## src/rtl/tlm_pkg.sv

```systemverilog
// Shared codes, phase encoding, error payload and legal-transition table
// for the intersection light monitor.
package tlm_pkg;

  localparam int unsigned CODE_W  = 2;
  localparam int unsigned PHASE_W = 3;
  localparam int unsigned LEN_W   = 6;
  localparam int unsigned CNT_W   = 8;
  localparam int unsigned CYC_W   = 16;

  localparam logic [CODE_W-1:0] CAR_RED     = 2'b00;
  localparam logic [CODE_W-1:0] CAR_GREEN   = 2'b01;
  localparam logic [CODE_W-1:0] CAR_YELLOW  = 2'b10;
  localparam logic [CODE_W-1:0] CAR_LEFT    = 2'b11;

  localparam logic [CODE_W-1:0] HMN_RED     = 2'b00;
  localparam logic [CODE_W-1:0] HMN_GREEN   = 2'b01;
  localparam logic [CODE_W-1:0] HMN_BLINK   = 2'b10;
  localparam logic [CODE_W-1:0] HMN_ILLEGAL = 2'b11;

  typedef enum logic [PHASE_W-1:0] {
    ALL_RED = 3'd0,
    CAR_GO  = 3'd1,
    CAR_YEL = 3'd2,
    LEFT    = 3'd3,
    HMN_GO  = 3'd4,
    HMN_BLK = 3'd5,
    BAD     = 3'd7
  } phase_e;

  typedef struct packed {
    logic conflict;
    logic code;
    logic seq;
    logic len;
    logic stuck;
  } tlm_err_t;

  // Legal successor table of the controller's signal sequence.
  function automatic logic tlm_legal(input phase_e from_ph, input phase_e to_ph);
    logic ok;
    ok = 1'b0;
    case (from_ph)
      ALL_RED: ok = (to_ph == CAR_GO) || (to_ph == HMN_GO);
      CAR_GO:  ok = (to_ph == CAR_YEL);
      CAR_YEL: ok = (to_ph == LEFT) || (to_ph == HMN_GO) || (to_ph == ALL_RED);
      LEFT:    ok = (to_ph == CAR_YEL);
      HMN_GO:  ok = (to_ph == HMN_BLK);
      HMN_BLK: ok = (to_ph == ALL_RED);
      default: ok = 1'b0;
    endcase
    return ok;
  endfunction

endpackage

```

## src/rtl/traffic_light_monitor_if.sv

```systemverilog
// Observation bus between the light controller side (master) and the
// passive monitor (slave), plus the monitor's status outputs.
interface traffic_light_monitor_if;
  import tlm_pkg::*;

  logic                 clr;
  logic [CODE_W-1:0]    car_light;
  logic [CODE_W-1:0]    hmn_light;
  logic [PHASE_W-1:0]   phase;
  logic [LEN_W-1:0]     phase_len;
  logic                 locked;
  logic                 err_conflict;
  logic                 err_code;
  logic                 err_seq;
  logic                 err_len;
  logic                 err_stuck;
  logic [CNT_W-1:0]     err_count;
  logic [CYC_W-1:0]     cycle_cnt;

  modport master (
    output clr, car_light, hmn_light,
    input  phase, phase_len, locked,
    input  err_conflict, err_code, err_seq, err_len, err_stuck,
    input  err_count, cycle_cnt
  );

  modport slave (
    input  clr, car_light, hmn_light,
    output phase, phase_len, locked,
    output err_conflict, err_code, err_seq, err_len, err_stuck,
    output err_count, cycle_cnt
  );

endinterface

```

## src/rtl/tlm_phase_decode.sv

```systemverilog
// Combinational decode of a (car, pedestrian) light pair into a phase,
// with the unsafe-combination and illegal-code flags.
module tlm_phase_decode
  import tlm_pkg::*;
(
  input  logic [CODE_W-1:0] car_i,
  input  logic [CODE_W-1:0] hmn_i,
  output phase_e            phase_c,
  output logic              conflict_c,
  output logic              code_c
);

  always_comb begin
    phase_c = BAD;
    case ({car_i, hmn_i})
      {CAR_RED,    HMN_RED}:   phase_c = ALL_RED;
      {CAR_GREEN,  HMN_RED}:   phase_c = CAR_GO;
      {CAR_YELLOW, HMN_RED}:   phase_c = CAR_YEL;
      {CAR_LEFT,   HMN_RED}:   phase_c = LEFT;
      {CAR_RED,    HMN_GREEN}: phase_c = HMN_GO;
      {CAR_RED,    HMN_BLINK}: phase_c = HMN_BLK;
      default:                 phase_c = BAD;
    endcase
  end

  assign conflict_c = (car_i != CAR_RED) && ((hmn_i == HMN_GREEN) || (hmn_i == HMN_BLINK));
  assign code_c     = (hmn_i == HMN_ILLEGAL);

endmodule

```

## src/rtl/traffic_light_monitor.sv

```systemverilog
// Passive checker for the intersection light controller: tracks phases,
// durations and transitions and reports error pulses and counters.
// Optional signal-cycle counter enabled by defining TLM_CYCLE_CNT_EN.
module traffic_light_monitor
  import tlm_pkg::*;
#(
  parameter int unsigned YEL_CYC   = 2,
  parameter int unsigned BLK_CYC   = 6,
  parameter int unsigned MAX_PHASE = 40
) (
  input  logic                   clk,
  input  logic                   rst_n,
  traffic_light_monitor_if.slave mon
);

  localparam logic [LEN_W-1:0] LEN_SAT = '1;
  localparam logic [CNT_W-1:0] CNT_SAT = '1;

  logic [CODE_W-1:0] car_q, hmn_q;
  phase_e            cur_ph;
  logic              conflict, code;

  phase_e            phase_q;
  logic [LEN_W-1:0]  len_q, len_d;
  logic              locked_q, locked_d;
  tlm_err_t          err_q, err_d;
  logic              chg;
  logic [CNT_W-1:0]  err_cnt_q, err_cnt_d;

  // Input sampling stage; reset value decodes as ALL_RED.
  always_ff @(posedge clk or negedge rst_n) begin
    if (!rst_n) begin
      car_q <= CAR_RED;
      hmn_q <= HMN_RED;
    end else begin
      car_q <= mon.car_light;
      hmn_q <= mon.hmn_light;
    end
  end

  tlm_phase_decode u_decode (
    .car_i      (car_q),
    .hmn_i      (hmn_q),
    .phase_c    (cur_ph),
    .conflict_c (conflict),
    .code_c     (code)
  );

  assign chg = (cur_ph != phase_q);

  // Phase tracker: compares the new sample against the previous phase.
  always_comb begin
    locked_d       = locked_q;
    err_d          = '0;
    len_d          = (len_q == LEN_SAT) ? len_q : len_q + LEN_W'(1);
    err_d.conflict = conflict;
    err_d.code     = code;
    if (chg) begin
      len_d = LEN_W'(1);
      if (cur_ph == BAD) begin
        locked_d = 1'b0;
      end else if (phase_q != BAD) begin
        if (locked_q && !tlm_legal(phase_q, cur_ph)) err_d.seq = 1'b1;
        else                                         locked_d  = 1'b1;
      end
      if (locked_q && (phase_q == CAR_YEL) && (len_q != LEN_W'(YEL_CYC))) err_d.len = 1'b1;
      if (locked_q && (phase_q == HMN_BLK) && (len_q != LEN_W'(BLK_CYC))) err_d.len = 1'b1;
    end
    err_d.stuck = !chg && (len_q == LEN_W'(MAX_PHASE - 1));
  end

  always_ff @(posedge clk or negedge rst_n) begin
    if (!rst_n) begin
      phase_q  <= ALL_RED;
      len_q    <= '0;
      locked_q <= 1'b0;
      err_q    <= '0;
    end else begin
      phase_q  <= cur_ph;
      len_q    <= len_d;
      locked_q <= locked_d;
      err_q    <= err_d;
    end
  end

  // One count per cycle with any pulse; clear has priority.
  always_comb begin
    err_cnt_d = err_cnt_q;
    if (mon.clr)                            err_cnt_d = '0;
    else if ((|err_q) && (err_cnt_q != CNT_SAT)) err_cnt_d = err_cnt_q + CNT_W'(1);
  end

  always_ff @(posedge clk or negedge rst_n) begin
    if (!rst_n) err_cnt_q <= '0;
    else        err_cnt_q <= err_cnt_d;
  end

`ifdef TLM_CYCLE_CNT_EN
  logic             entry_q, entry_d;
  logic [CYC_W-1:0] cyc_q, cyc_d;

  // A signal cycle completes on each locked ALL_RED -> CAR_GO entry.
  always_comb begin
    entry_d = 1'b0;
    if (chg && locked_q && (phase_q == ALL_RED) && (cur_ph == CAR_GO)) entry_d = 1'b1;
  end

  always_comb begin
    cyc_d = cyc_q;
    if (mon.clr)      cyc_d = '0;
    else if (entry_q) cyc_d = cyc_q + CYC_W'(1);
  end

  always_ff @(posedge clk or negedge rst_n) begin
    if (!rst_n) begin
      entry_q <= 1'b0;
      cyc_q   <= '0;
    end else begin
      entry_q <= entry_d;
      cyc_q   <= cyc_d;
    end
  end

  assign mon.cycle_cnt = cyc_q;
`else
  assign mon.cycle_cnt = '0;
`endif

  assign mon.phase        = phase_q;
  assign mon.phase_len    = len_q;
  assign mon.locked       = locked_q;
  assign mon.err_conflict = err_q.conflict;
  assign mon.err_code     = err_q.code;
  assign mon.err_seq      = err_q.seq;
  assign mon.err_len      = err_q.len;
  assign mon.err_stuck    = err_q.stuck;
  assign mon.err_count    = err_cnt_q;

endmodule

```

## src/flat_wrapper.sv

```systemverilog
// flat-port wrapper written by rule: the top's interface ports become plain ports
module traffic_light_monitor_flat import tlm_pkg::*;
#(
  parameter int unsigned YEL_CYC   = 2,
  parameter int unsigned BLK_CYC   = 6,
  parameter int unsigned MAX_PHASE = 40
)
  (clk, rst_n, mon_clr, mon_car_light, mon_hmn_light, mon_phase, mon_phase_len, mon_locked, mon_err_conflict, mon_err_code, mon_err_seq, mon_err_len, mon_err_stuck, mon_err_count, mon_cycle_cnt);
  traffic_light_monitor_if mon_i ();
  input  logic clk;
  input  logic rst_n;
  input wire logic [$bits(mon_i.clr)-1:0] mon_clr;
  input wire logic [$bits(mon_i.car_light)-1:0] mon_car_light;
  input wire logic [$bits(mon_i.hmn_light)-1:0] mon_hmn_light;
  output wire logic [$bits(mon_i.phase)-1:0] mon_phase;
  output wire logic [$bits(mon_i.phase_len)-1:0] mon_phase_len;
  output wire logic [$bits(mon_i.locked)-1:0] mon_locked;
  output wire logic [$bits(mon_i.err_conflict)-1:0] mon_err_conflict;
  output wire logic [$bits(mon_i.err_code)-1:0] mon_err_code;
  output wire logic [$bits(mon_i.err_seq)-1:0] mon_err_seq;
  output wire logic [$bits(mon_i.err_len)-1:0] mon_err_len;
  output wire logic [$bits(mon_i.err_stuck)-1:0] mon_err_stuck;
  output wire logic [$bits(mon_i.err_count)-1:0] mon_err_count;
  output wire logic [$bits(mon_i.cycle_cnt)-1:0] mon_cycle_cnt;
  assign mon_i.clr = mon_clr;
  assign mon_i.car_light = mon_car_light;
  assign mon_i.hmn_light = mon_hmn_light;
  assign mon_phase = mon_i.phase;
  assign mon_phase_len = mon_i.phase_len;
  assign mon_locked = mon_i.locked;
  assign mon_err_conflict = mon_i.err_conflict;
  assign mon_err_code = mon_i.err_code;
  assign mon_err_seq = mon_i.err_seq;
  assign mon_err_len = mon_i.err_len;
  assign mon_err_stuck = mon_i.err_stuck;
  assign mon_err_count = mon_i.err_count;
  assign mon_cycle_cnt = mon_i.cycle_cnt;
  traffic_light_monitor #(.YEL_CYC(YEL_CYC), .BLK_CYC(BLK_CYC), .MAX_PHASE(MAX_PHASE)) u_core (.clk(clk), .rst_n(rst_n), .mon(mon_i));
endmodule
```

## config.mk

```make
export PLATFORM = asap7
export DESIGN_NAME = traffic_light_monitor_flat
export DESIGN_NICKNAME = d
export VERILOG_FILES = /design/src/rtl/tlm_pkg.sv /design/src/rtl/traffic_light_monitor_if.sv /design/src/rtl/tlm_phase_decode.sv /design/src/rtl/traffic_light_monitor.sv /design/src/flat_wrapper.sv
export SDC_FILE = /design/constraint.sdc
export NUM_CORES = 1
export LEC_CHECK = 0
export BUFFER_PORTS_ARGS = -buffer_cell BUFx2_ASAP7_75t_R
export CORE_ASPECT_RATIO = 1.2
export CORE_MARGIN = 1.2
export CORE_UTILIZATION = 49
export CORNER = WC
export CTS_CLUSTER_DIAMETER = 10
export DETAILED_ROUTE_END_ITERATION = 12
export HOLD_SLACK_MARGIN = 15.0
export PLACE_DENSITY_LB_ADDON = 0.3
export SLEW_MARGIN = 10
export SYNTH_ARGS = -nofsm -noshare
export SYNTH_HDL_FRONTEND = slang
export SYNTH_SLANG_ARGS = --single-unit
```

## constraint.sdc

```tcl
# times in ps, capacitances in fF
create_clock -name clk -period 390 [get_ports clk]
set_input_delay 97.5 -clock clk [delete_from_list [all_inputs] [get_ports clk]]
set_output_delay 97.5 -clock clk [all_outputs]
set_load 2 [all_outputs]
```

==> qor.yml, run 1 <==
setup_path:
  crit_path_end_kind: "flop"
  regToRegSetupSlack_ps: -4
  crit_path_start: "u_core.hmn_q[1]"
  reg2reg_from: "u_core.hmn_q[1]"
  slowest_delay_ps: 124
  critical_path_required_ps: 448
  arrival_ps: 451
  cp_max_fo: 5
  rr_endpoint: "u_core.mon.err_seq"
  crit_chain: "OA211x2 -> BUFx6f -> INVx2 -> OA21x2 -> AO21x1 -> AND5x1"
  r2r_cells: 6
  critPathBufInv: 2
  worstSetupStartpointType: "flop"
  slowest_stage: "DFFASRHQNx1"
  path_depth: 6
  worst-setup-path-type: "reg2reg"
  crit_end: "u_core.mon.err_seq"
  crit_family: "compound AO/OA/AOI/OAI gates"
die:
  core-area_um2: 46.5
  dieArea_um2: 89.1
  start_util_pct: 52.2
  num_rows: 27
  dieHeight_um: 10.1
  io_pins: 46
  die_w_um: 8.82
yosys:
  yosysWarnings: 1
  synth_top_area_share_pct: 42.2
  syn_inst: 178
  seq_area_frac_synth_pct: 42.2
  avgSynthCellArea_um2: 0.136
  synth_area_leader_cell: "DFFASRHQNx1"
  syn_area_um2: 24.2
  ys_ff_latch: 27
  synth_cell_types: 33
  synth_area_leaders: "DFFASRHQNx1, BUFx2, INVx1"
cts:
  max-clock-path-buffers: 2
  cts_root_buf: "BUFx2"
  numClockSinks: 27
  clk_transition_reported_paths_ps: 69
  cts_tree: "done"
  insertion_delay_ps: 76
  h-tree-depth: 1
  cts_buffers: 3
finish:
  areaGrowthSynthToFinish_pct: 26.6
  finish.instance_area_um2: 30.7
  fillCellCount: 261
  n_antenna_cell: 0
  drive_gt1_share_pct: 40.8
  fin_nets: 268
  stdcell_count: 314
  layout_commonest_cell: "BUFx2"
  post-route-util_pct: 66.0
  layout_common_cells: "BUFx2, DFFASRHQNx1, TIEHIx1, INVx1, TIELOx1"
route:
  ant_nets: 0
  drt_pass1_iterations: 3
  wl_per_cell_um: 1.45
  dr_wl_m4_um: 38
  wl_m2_um: 142
  drt_iter0_drc: 53
  viasPerCell: 5.56
  vias: 1746
  drc: 0
  wl_um: 454
  m3_length_um: 249
timing:
  setup_viol: 1
  finClkSkew_ps: 7.65
  hold_viol_final: 0
  setup_slack_ps: -3.73
  slew_headroom_pct: 43.9
  period_share_pct: 101
  final_max_slew_viol_count: 0
  tightest_slew_ps: 180
  rsz0062_at_grt: "yes"
  fmax_mhz: 2540
  period_minus_slack_ps: 394
grt:
  overflow: 0
  grtUsageTotal_pct: 6.45
  grt_pass1_vias: 1721
  grt_max_degree: 28
  grt_pass1_wl_um: 743
worst_hold_path:
  hold_class: "in2reg"
pwr:
  ir_worst_vdd_v: 0.00122
  power.leakage_uw: 0.319
  p_per_area_nw_per_um2: 4150
status:
  status: "finished, violations left"
  violations: "setup timing"
place:
  io_buffer_count: 29
  dp_slack_ps: -14.7
  gp_congestion: 0.497
  dp_hpwl_um: 356
  dpl.cell_count: 296
  placed_area_um2: 28.8
job:
  maxCapViolCount: 0
## state kept, by name (all words and copies together), names as in the netlist
signal and cells:
u_core.mon.locked 1, u_core.hmn_q 2, u_core.mon.err_stuck 1, u_core.mon.phase 3, u_core.car_q 2, u_core.mon.err_code 1, u_core.mon.phase_len 6, u_core.mon.err_count 8
u_core.mon.err_conflict 1, u_core.mon.err_seq 1, u_core.mon.err_len 1
## through the flow
stage	hold slack (ps)	power [uW]	setup TNS, ps
final	33.5	127	-3.73
after global routing	27.5	133	-28.6
after CTS	32.7	127	-0.172
after detailed placement	99.4	91.9	-21.4
after global placement	98.1	91.5	-5.93
after floorplan	69.3	84.7	-86.1
## cell type report
| cell class | count | area [um^2] | share of cell area [%] |
|---|---|---|---|
| clock buffers | 4 | 0.423 | 1.38 |
| flip-flops and latches | 27 | 10.2 | 33.4 |
| repair buffers | 64 | 5.06 | 16.5 |
| inverters | 34 | 1.60 | 5.23 |
| multi-input cells | 88 | 9.90 | 32.3 |
| well taps | 54 | 1.57 | 5.13 |
| tie cells | 43 | 1.88 | 6.13 |
## where the power goes
group	internal, uW	switching [uW]	total, uW
Clock	14.7	18.9	33.6
Combinational	19.1	23.0	42.4
Sequential	48.7	2.50	51.2
Total	82.5	44.4	127
## cells by family (layout without fill, tap and decap cells)
kind of cell	Yosys count	after routing	synth area share [%]
and+or+nand+nor	55	55	22.9
buffers and inverters	61	102	17.1
adders and majority gates	1	1	0.542
AOI/OAI and AO/OA	24	24	11.3
DFF	27	27	42.2
other	2	43	0.361
xor gates and xnor gates	8	8	5.66
## cells in the mapped netlist
cell,n
OA211x2,5
NOR2x1,8
AND5x1,3
BUFx2,20
NOR3x1,1
AO21x1,5
XNOR2x1,6
TIEHIx1,1
OR2x2,2
INVx2,4
TIELOx1,1
MAJx2,1
AOI211x1,2
BUFx6f,6
OAI21x1,2
AND4x1,4
OA22x2,2
AOI21x1,1
OR4x1,5
DFFASRHQNx1,27
OR5x1,5
AND5x2,1
INVx1,30
XOR2x2,1
NAND2x2,1
AND3x1,6
OR3x1,7
NAND2x1,5
XNOR2x2,1
AND2x2,6
OA21x2,7
BUFx12f,1
AND4x2,1
## worst min path at each step
stage | from | end | slack, ps | depth (start not counted)
6_report | mon_car_light[0] | u_core.car_q[0] | 33 | 2
5_1_grt | mon_car_light[0] | u_core.car_q[0] | 28 | 2
3_3_place_gp | u_core.mon.locked | u_core.mon.err_len | 98 | 2
2_1_floorplan | rst_n | u_core.car_q[0] | 69 | 0
3_5_place_dp | u_core.mon.locked | u_core.mon.err_len | 99 | 2
4_1_cts | mon_car_light[0] | u_core.car_q[0] | 33 | 2
## layer usage
layer,share of wire (%),up-vias,track usage (%)
M4,8.4,26,2.26
M2,31,941,11.2
M5,5.1,0,2.56
M1,-,680,-
M7,0,-,0
M3,55,99,15.0
M6,0,0,0
## what timing repair did
item / 4_1_cts / 5_1_grt
gates resized for setup: 5 / 12
hold buffers: 4 / 0
setup buffers: 5 / 5
pin swaps: 6 / 9
gates cloned: 0 / 0
setup endpoints to repair: 11 / 13
endpoints found under the hold margin: 4 / 0
No activity file was read; power rests on OpenSTA's default activity.
==> run 2, diff against run 1 <==
--- a/config.mk
+++ b/config.mk
@@ -9,6 +9,7 @@
 export CORE_ASPECT_RATIO = 1.2
 export CORE_MARGIN = 1.2
-export CORE_UTILIZATION = 49
+export CORE_UTILIZATION = 50
 export CORNER = WC
+export CTS_BUF_LIST = BUFx4_ASAP7_75t_R
 export CTS_CLUSTER_DIAMETER = 10
 export DETAILED_ROUTE_END_ITERATION = 12
==> constraint.sdc (replaced) <==
# times in ps, capacitances in fF
create_clock -name clk -period 390 [get_ports clk]
set_input_delay 97.5 -clock clk [delete_from_list [all_inputs] [get_ports clk]]
set_output_delay 97.5 -clock clk [all_outputs]
set_load 0.5 [all_outputs]
==> qor.yml, run 2 (same netlist as run 1, synthesis figures left out) <==
status:
  status: "finished, violations left"
  violations: "setup timing"
pwr:
  pwr-share-seq_pct: 42.8
  pwr-share-clk_pct: 25.5
  power_frac_comb_pct: 31.8
  netSwitchingPower_uw: 40.9
  swShare_pct: 34.1
  power.leakage_uw: 0.304
  p_per_area_nw_per_um2: 3970
  ir_worst_vdd_v: 0.00157
  fin_total_pwr_uw: 120
  p_int_uw: 78.8
setup_path:
  cp_max_fo: 5
  worst-setup-path-type: "reg2reg"
  worstSetupStartpointType: "flop"
  crit_path_end_kind: "flop"
  arrival_ps: 472
  critical_path_required_ps: 466
grt:
  grt_pass1_wl_um: 737
  grtUsageTotal_pct: 6.37
  overflow: 0
  grt_max_degree: 28
  grt_pass1_vias: 1707
worst_hold_path:
  hold_class: "in2reg"
route:
  viasPerCell: 5.50
  vias: 1710
  wl_per_cell_um: 1.43
  drt_pass1_iterations: 3
  wl_um: 445
  drc: 0
  ant_nets: 0
  drt_iter0_drc: 15
cts:
  max-clock-path-buffers: 2
  clk_transition_reported_paths_ps: 43
  numClockSinks: 27
  h-tree-depth: 1
  cts_root_buf: "BUFx4"
  insertion_delay_ps: 78
  cts_tree: "done"
  cts_buffers: 3
finish:
  largest_reg_flops: 8
  finish.instance_area_um2: 30.2
  drive_gt1_share_pct: 38.5
  layout_commonest_cell: "BUFx2"
  stdcell_count: 311
  fillCellCount: 253
  areaGrowthSynthToFinish_pct: 24.7
  n_antenna_cell: 0
  layout_common_cells: "BUFx2, INVx1, DFFASRHQNx1, TIEHIx1, TIELOx1"
  fin_nets: 265
die:
  core-area_um2: 45.7
  start_util_pct: 53.1
  dieHeight_um: 10.0
  die_w_um: 8.76
  num_rows: 27
  dieArea_um2: 87.8
  io_pins: 46
job:
  maxCapViolCount: 0
timing:
  rsz0062_at_grt: "yes"
  tightest_slew_ps: 184
  setup_viol: 1
  final_max_slew_viol_count: 0
  period_share_pct: 101
  hold_viol_final: 0
  fmax_mhz: 2530
  finClkSkew_ps: 4.68
  setup_tns_ps: -5.77
  slew_headroom_pct: 42.6
  setup_slack_ps: -5.77
  period_minus_slack_ps: 396
place:
  placed_area_um2: 28.8
  dp_hpwl_um: 364
  gp_congestion: 0.490
  dp_slack_ps: -11.8
  dpl.cell_count: 297
  io_buffer_count: 29
run 2: changes by cell type in the layout (fill, tap and decap cells not counted), sizes merged:
cell,change
BUF,-4
INV,+1
run 2: path summary, 6_finish.rpt:
kind / start / end / slack (ps) / cells past startpoint
setup / recovery: u_core.hmn_q[1] / u_core.mon.err_seq / -6 / 6
hold / removal: mon_car_light[0] / u_core.car_q[0] / 39 / 2
setup reg to reg: u_core.hmn_q[1] / u_core.mon.err_seq / -6 / 6
hold reg to reg: u_core.mon.locked / u_core.mon.err_len / 97 / 2
max in group asynchronous: rst_n / u_core.hmn_q[0] / 303 / 1
min in group asynchronous: rst_n / u_core.mon.err_count[6] / 40 / 1
run 2: routing by layer:
metal	part of all wire [%]	wire length (um)	GRT usage [%]	vias to the layer above
M7	0	0	0	-
M6	0	0	0	0
M5	4.7	21	2.09	0
M4	8.5	38	1.58	23
M3	54	240	14.9	115
M2	33	145	12.1	901
M1	-	-	-	671
run 2: repair_timing:
| action | CTS | global route |
|---|---|---|
| pin swaps | 6 | 6 |
| setup buffers | 3 | 3 |
| endpoints found under the setup margin | 5 | 6 |
| endpoints found under the hold margin | 4 | 0 |
| hold buffers | 4 | 0 |
| gates resized for setup | 2 | 2 |
run 2: metrics by stage:
| step | util [%] | hold slack (ps) |
|---|---|---|
| 2_1_floorplan | - | 69.3 |
| 3_3_place_gp | 63.2 | 98.3 |
| 3_5_place_dp | 63.2 | 101 |
| 4_1_cts | 65.3 | 39.7 |
| 5_1_grt | 66.2 | 36.9 |
| 6_report | 66.2 | 39.1 |
run 2: layout make-up:
cell class                      count  area, um^2  area share [%]
Timing Repair Buffer               61        4.67            15.4
Sequential cell                    27        10.2            33.9
Inverter                           34        1.55            5.11
Tap cell                           54        1.57            5.21
Tie cell                           43        1.88            6.22
Multi-Input combinational cell     88        9.96            32.9
Clock inverter                      1      0.0583           0.193
Clock buffer                        3       0.306            1.01
run 2: worst max-delay path, cell delays in order, from the launching register on:
cell and delay [ps]:
DFFASRHQNx1 116, OA211x2 81, BUFx6f 34, OR3x1 41, OA21x2 27, OR4x1 58
AND5x1 36
run 2: power by group through the flow:
stage | Clock [uW] | Sequential [uW] | Combinational, uW
after global routing | 32.4 | 51.6 | 40.7
after floorplan | 0 | 53.3 | 28.0
after CTS | 30.6 | 51.3 | 37.4
after detailed placement | 0 | 53.1 | 35.5
final | 30.5 | 51.3 | 38.1
after global placement | 0 | 53.0 | 35.2
==> run 3, diff against run 2 <==
Settings changed: RECOVER_POWER from default to 100.
==> qor.yml, run 3 (same netlist as run 1, synthesis figures left out) <==
setup_path:
  crit_path_start: "u_core.hmn_q[1]"
  reg2reg_from: "u_core.hmn_q[1]"
  crit_end: "u_core.mon.err_seq"
  worstSetupStartpointType: "flop"
  rr_endpoint: "u_core.mon.err_seq"
  regToRegSetupSlack_ps: -5
  arrival_ps: 471
  cp_max_fo: 5
  worst-setup-path-type: "reg2reg"
  crit_path_end_kind: "flop"
  r2r_cells: 6
  critical_path_required_ps: 466
timing:
  setup_viol: 1
  hold_viol_final: 0
  period_share_pct: 101
  fmax_mhz: 2530
  finClkSkew_ps: 4.40
  rsz0062_at_grt: "yes"
  setup_slack_ps: -5.16
  slew_headroom_pct: 42.6
  setup_tns_ps: -5.16
  period_minus_slack_ps: 395
  tightest_slew_ps: 184
  final_max_slew_viol_count: 0
die:
  io_pins: 46
  dieArea_um2: 87.8
  die_w_um: 8.76
  dieHeight_um: 10.0
  core-area_um2: 45.7
  start_util_pct: 53.1
  num_rows: 27
pwr:
  p_per_area_nw_per_um2: 3970
  power.leakage_uw: 0.304
  ir_worst_vdd_v: 0.00157
route:
  drc: 0
  viasPerCell: 5.49
  wl_um: 445
  drt_iter0_drc: 16
  drt_pass1_iterations: 3
  ant_nets: 0
  vias: 1706
  wl_per_cell_um: 1.43
cts:
  numClockSinks: 27
  clk_transition_reported_paths_ps: 42
  cts_root_buf: "BUFx4"
  max-clock-path-buffers: 2
  cts_buffers: 3
  h-tree-depth: 1
  cts_tree: "done"
  insertion_delay_ps: 78
finish:
  layout_commonest_cell: "BUFx2"
  stdcell_count: 311
  fin_nets: 265
  multi_input_area_um2: 9.90
  drive_gt1_share_pct: 38.1
  areaGrowthSynthToFinish_pct: 24.5
  register_area_um2: 10.2
  layout_common_cells: "BUFx2, INVx1, DFFASRHQNx1, TIEHIx1, TIELOx1"
  n_antenna_cell: 0
  fillCellCount: 253
  largest_reg_flops: 8
status:
  status: "finished, violations left"
  violations: "setup timing"
grt:
  grtUsageTotal_pct: 6.37
  overflow: 0
  grt_pass1_wl_um: 737
  m2_usage_pct: 12.1
  globalRoutem4Util_pct: 1.58
  grtUsagem3_pct: 14.9
  grt_busiest_layer: "M3"
  grt_pass1_vias: 1707
  grt_max_degree: 28
place:
  dp_slack_ps: -11.8
  dp_hpwl_um: 364
  gp_congestion: 0.490
  io_buffer_count: 29
  dpl.cell_count: 297
worst_hold_path:
  hold_class: "in2reg"
job:
  maxCapViolCount: 0
-- run 3: cell types whose count changed in the layout (fill, tap and decap cells not counted) --
| cell | delta |
|---|---|
| NAND2x2 | -1 |
| NAND2x1 | +1 |
-- run 3: critical path: stages, from the launching register on --
cell         delay, ps
DFFASRHQNx1        116
OA211x2             81
BUFx6f              34
OR3x1               41
OA21x2              27
OR4x1               58
AND5x1              36
-- run 3: worst min path at each step --
stage,endpoint,from,cells past startpoint,slack [ps]
after floorplan,u_core.car_q[0],rst_n,0,69
after global placement,u_core.mon.err_len,u_core.mon.locked,2,98
after detailed placement,u_core.mon.err_len,u_core.mon.locked,2,101
after CTS,u_core.hmn_q[0],mon_hmn_light[0],2,40
after global routing,u_core.car_q[1],mon_car_light[1],2,37
final,u_core.car_q[0],mon_car_light[0],2,40
-- run 3: through the flow --
step	power (uW)	instance area, um^2	utilization, %	hold WS [ps]
after floorplan	81.3	26.0	-	69.3
after global placement	88.3	28.8	63.2	98.3
after detailed placement	88.7	28.8	63.2	101
after CTS	119	29.8	65.3	39.7
after global routing	125	30.2	66.1	36.9
final	120	30.2	66.1	39.6
-- run 3: report_power, final --
group	internal [uW]	switching, uW
sequential	48.7	2.53
combinational	18.5	19.2
clock	11.5	19.0
-- run 3: cell type report --
type                            instances  share of cell area (%)
Sequential cell                        27                    33.9
Multi-Input combinational cell         88                    32.8
Timing Repair Buffer                   61                    15.5
Tie cell                               43                    6.23
Tap cell                               54                    5.22
Inverter                               34                    5.12
Clock buffer                            3                    1.01
Clock inverter                          1                   0.193
-- run 3: repair_timing --
item                       CTS  global route
setup buffers                3             3
gates resized for setup      2             2
setup endpoints to repair    5             6
hold buffers                 4             0
hold endpoints to repair     4             0
pin swaps                    6             6
-- run 3: layer usage --
metal | up-vias | wire length, um
M2 | 898 | 144
M3 | 113 | 240
M1 | 672 | -
M6 | 0 | 0
M5 | 0 | 21
M4 | 23 | 38
M7 | - | 0
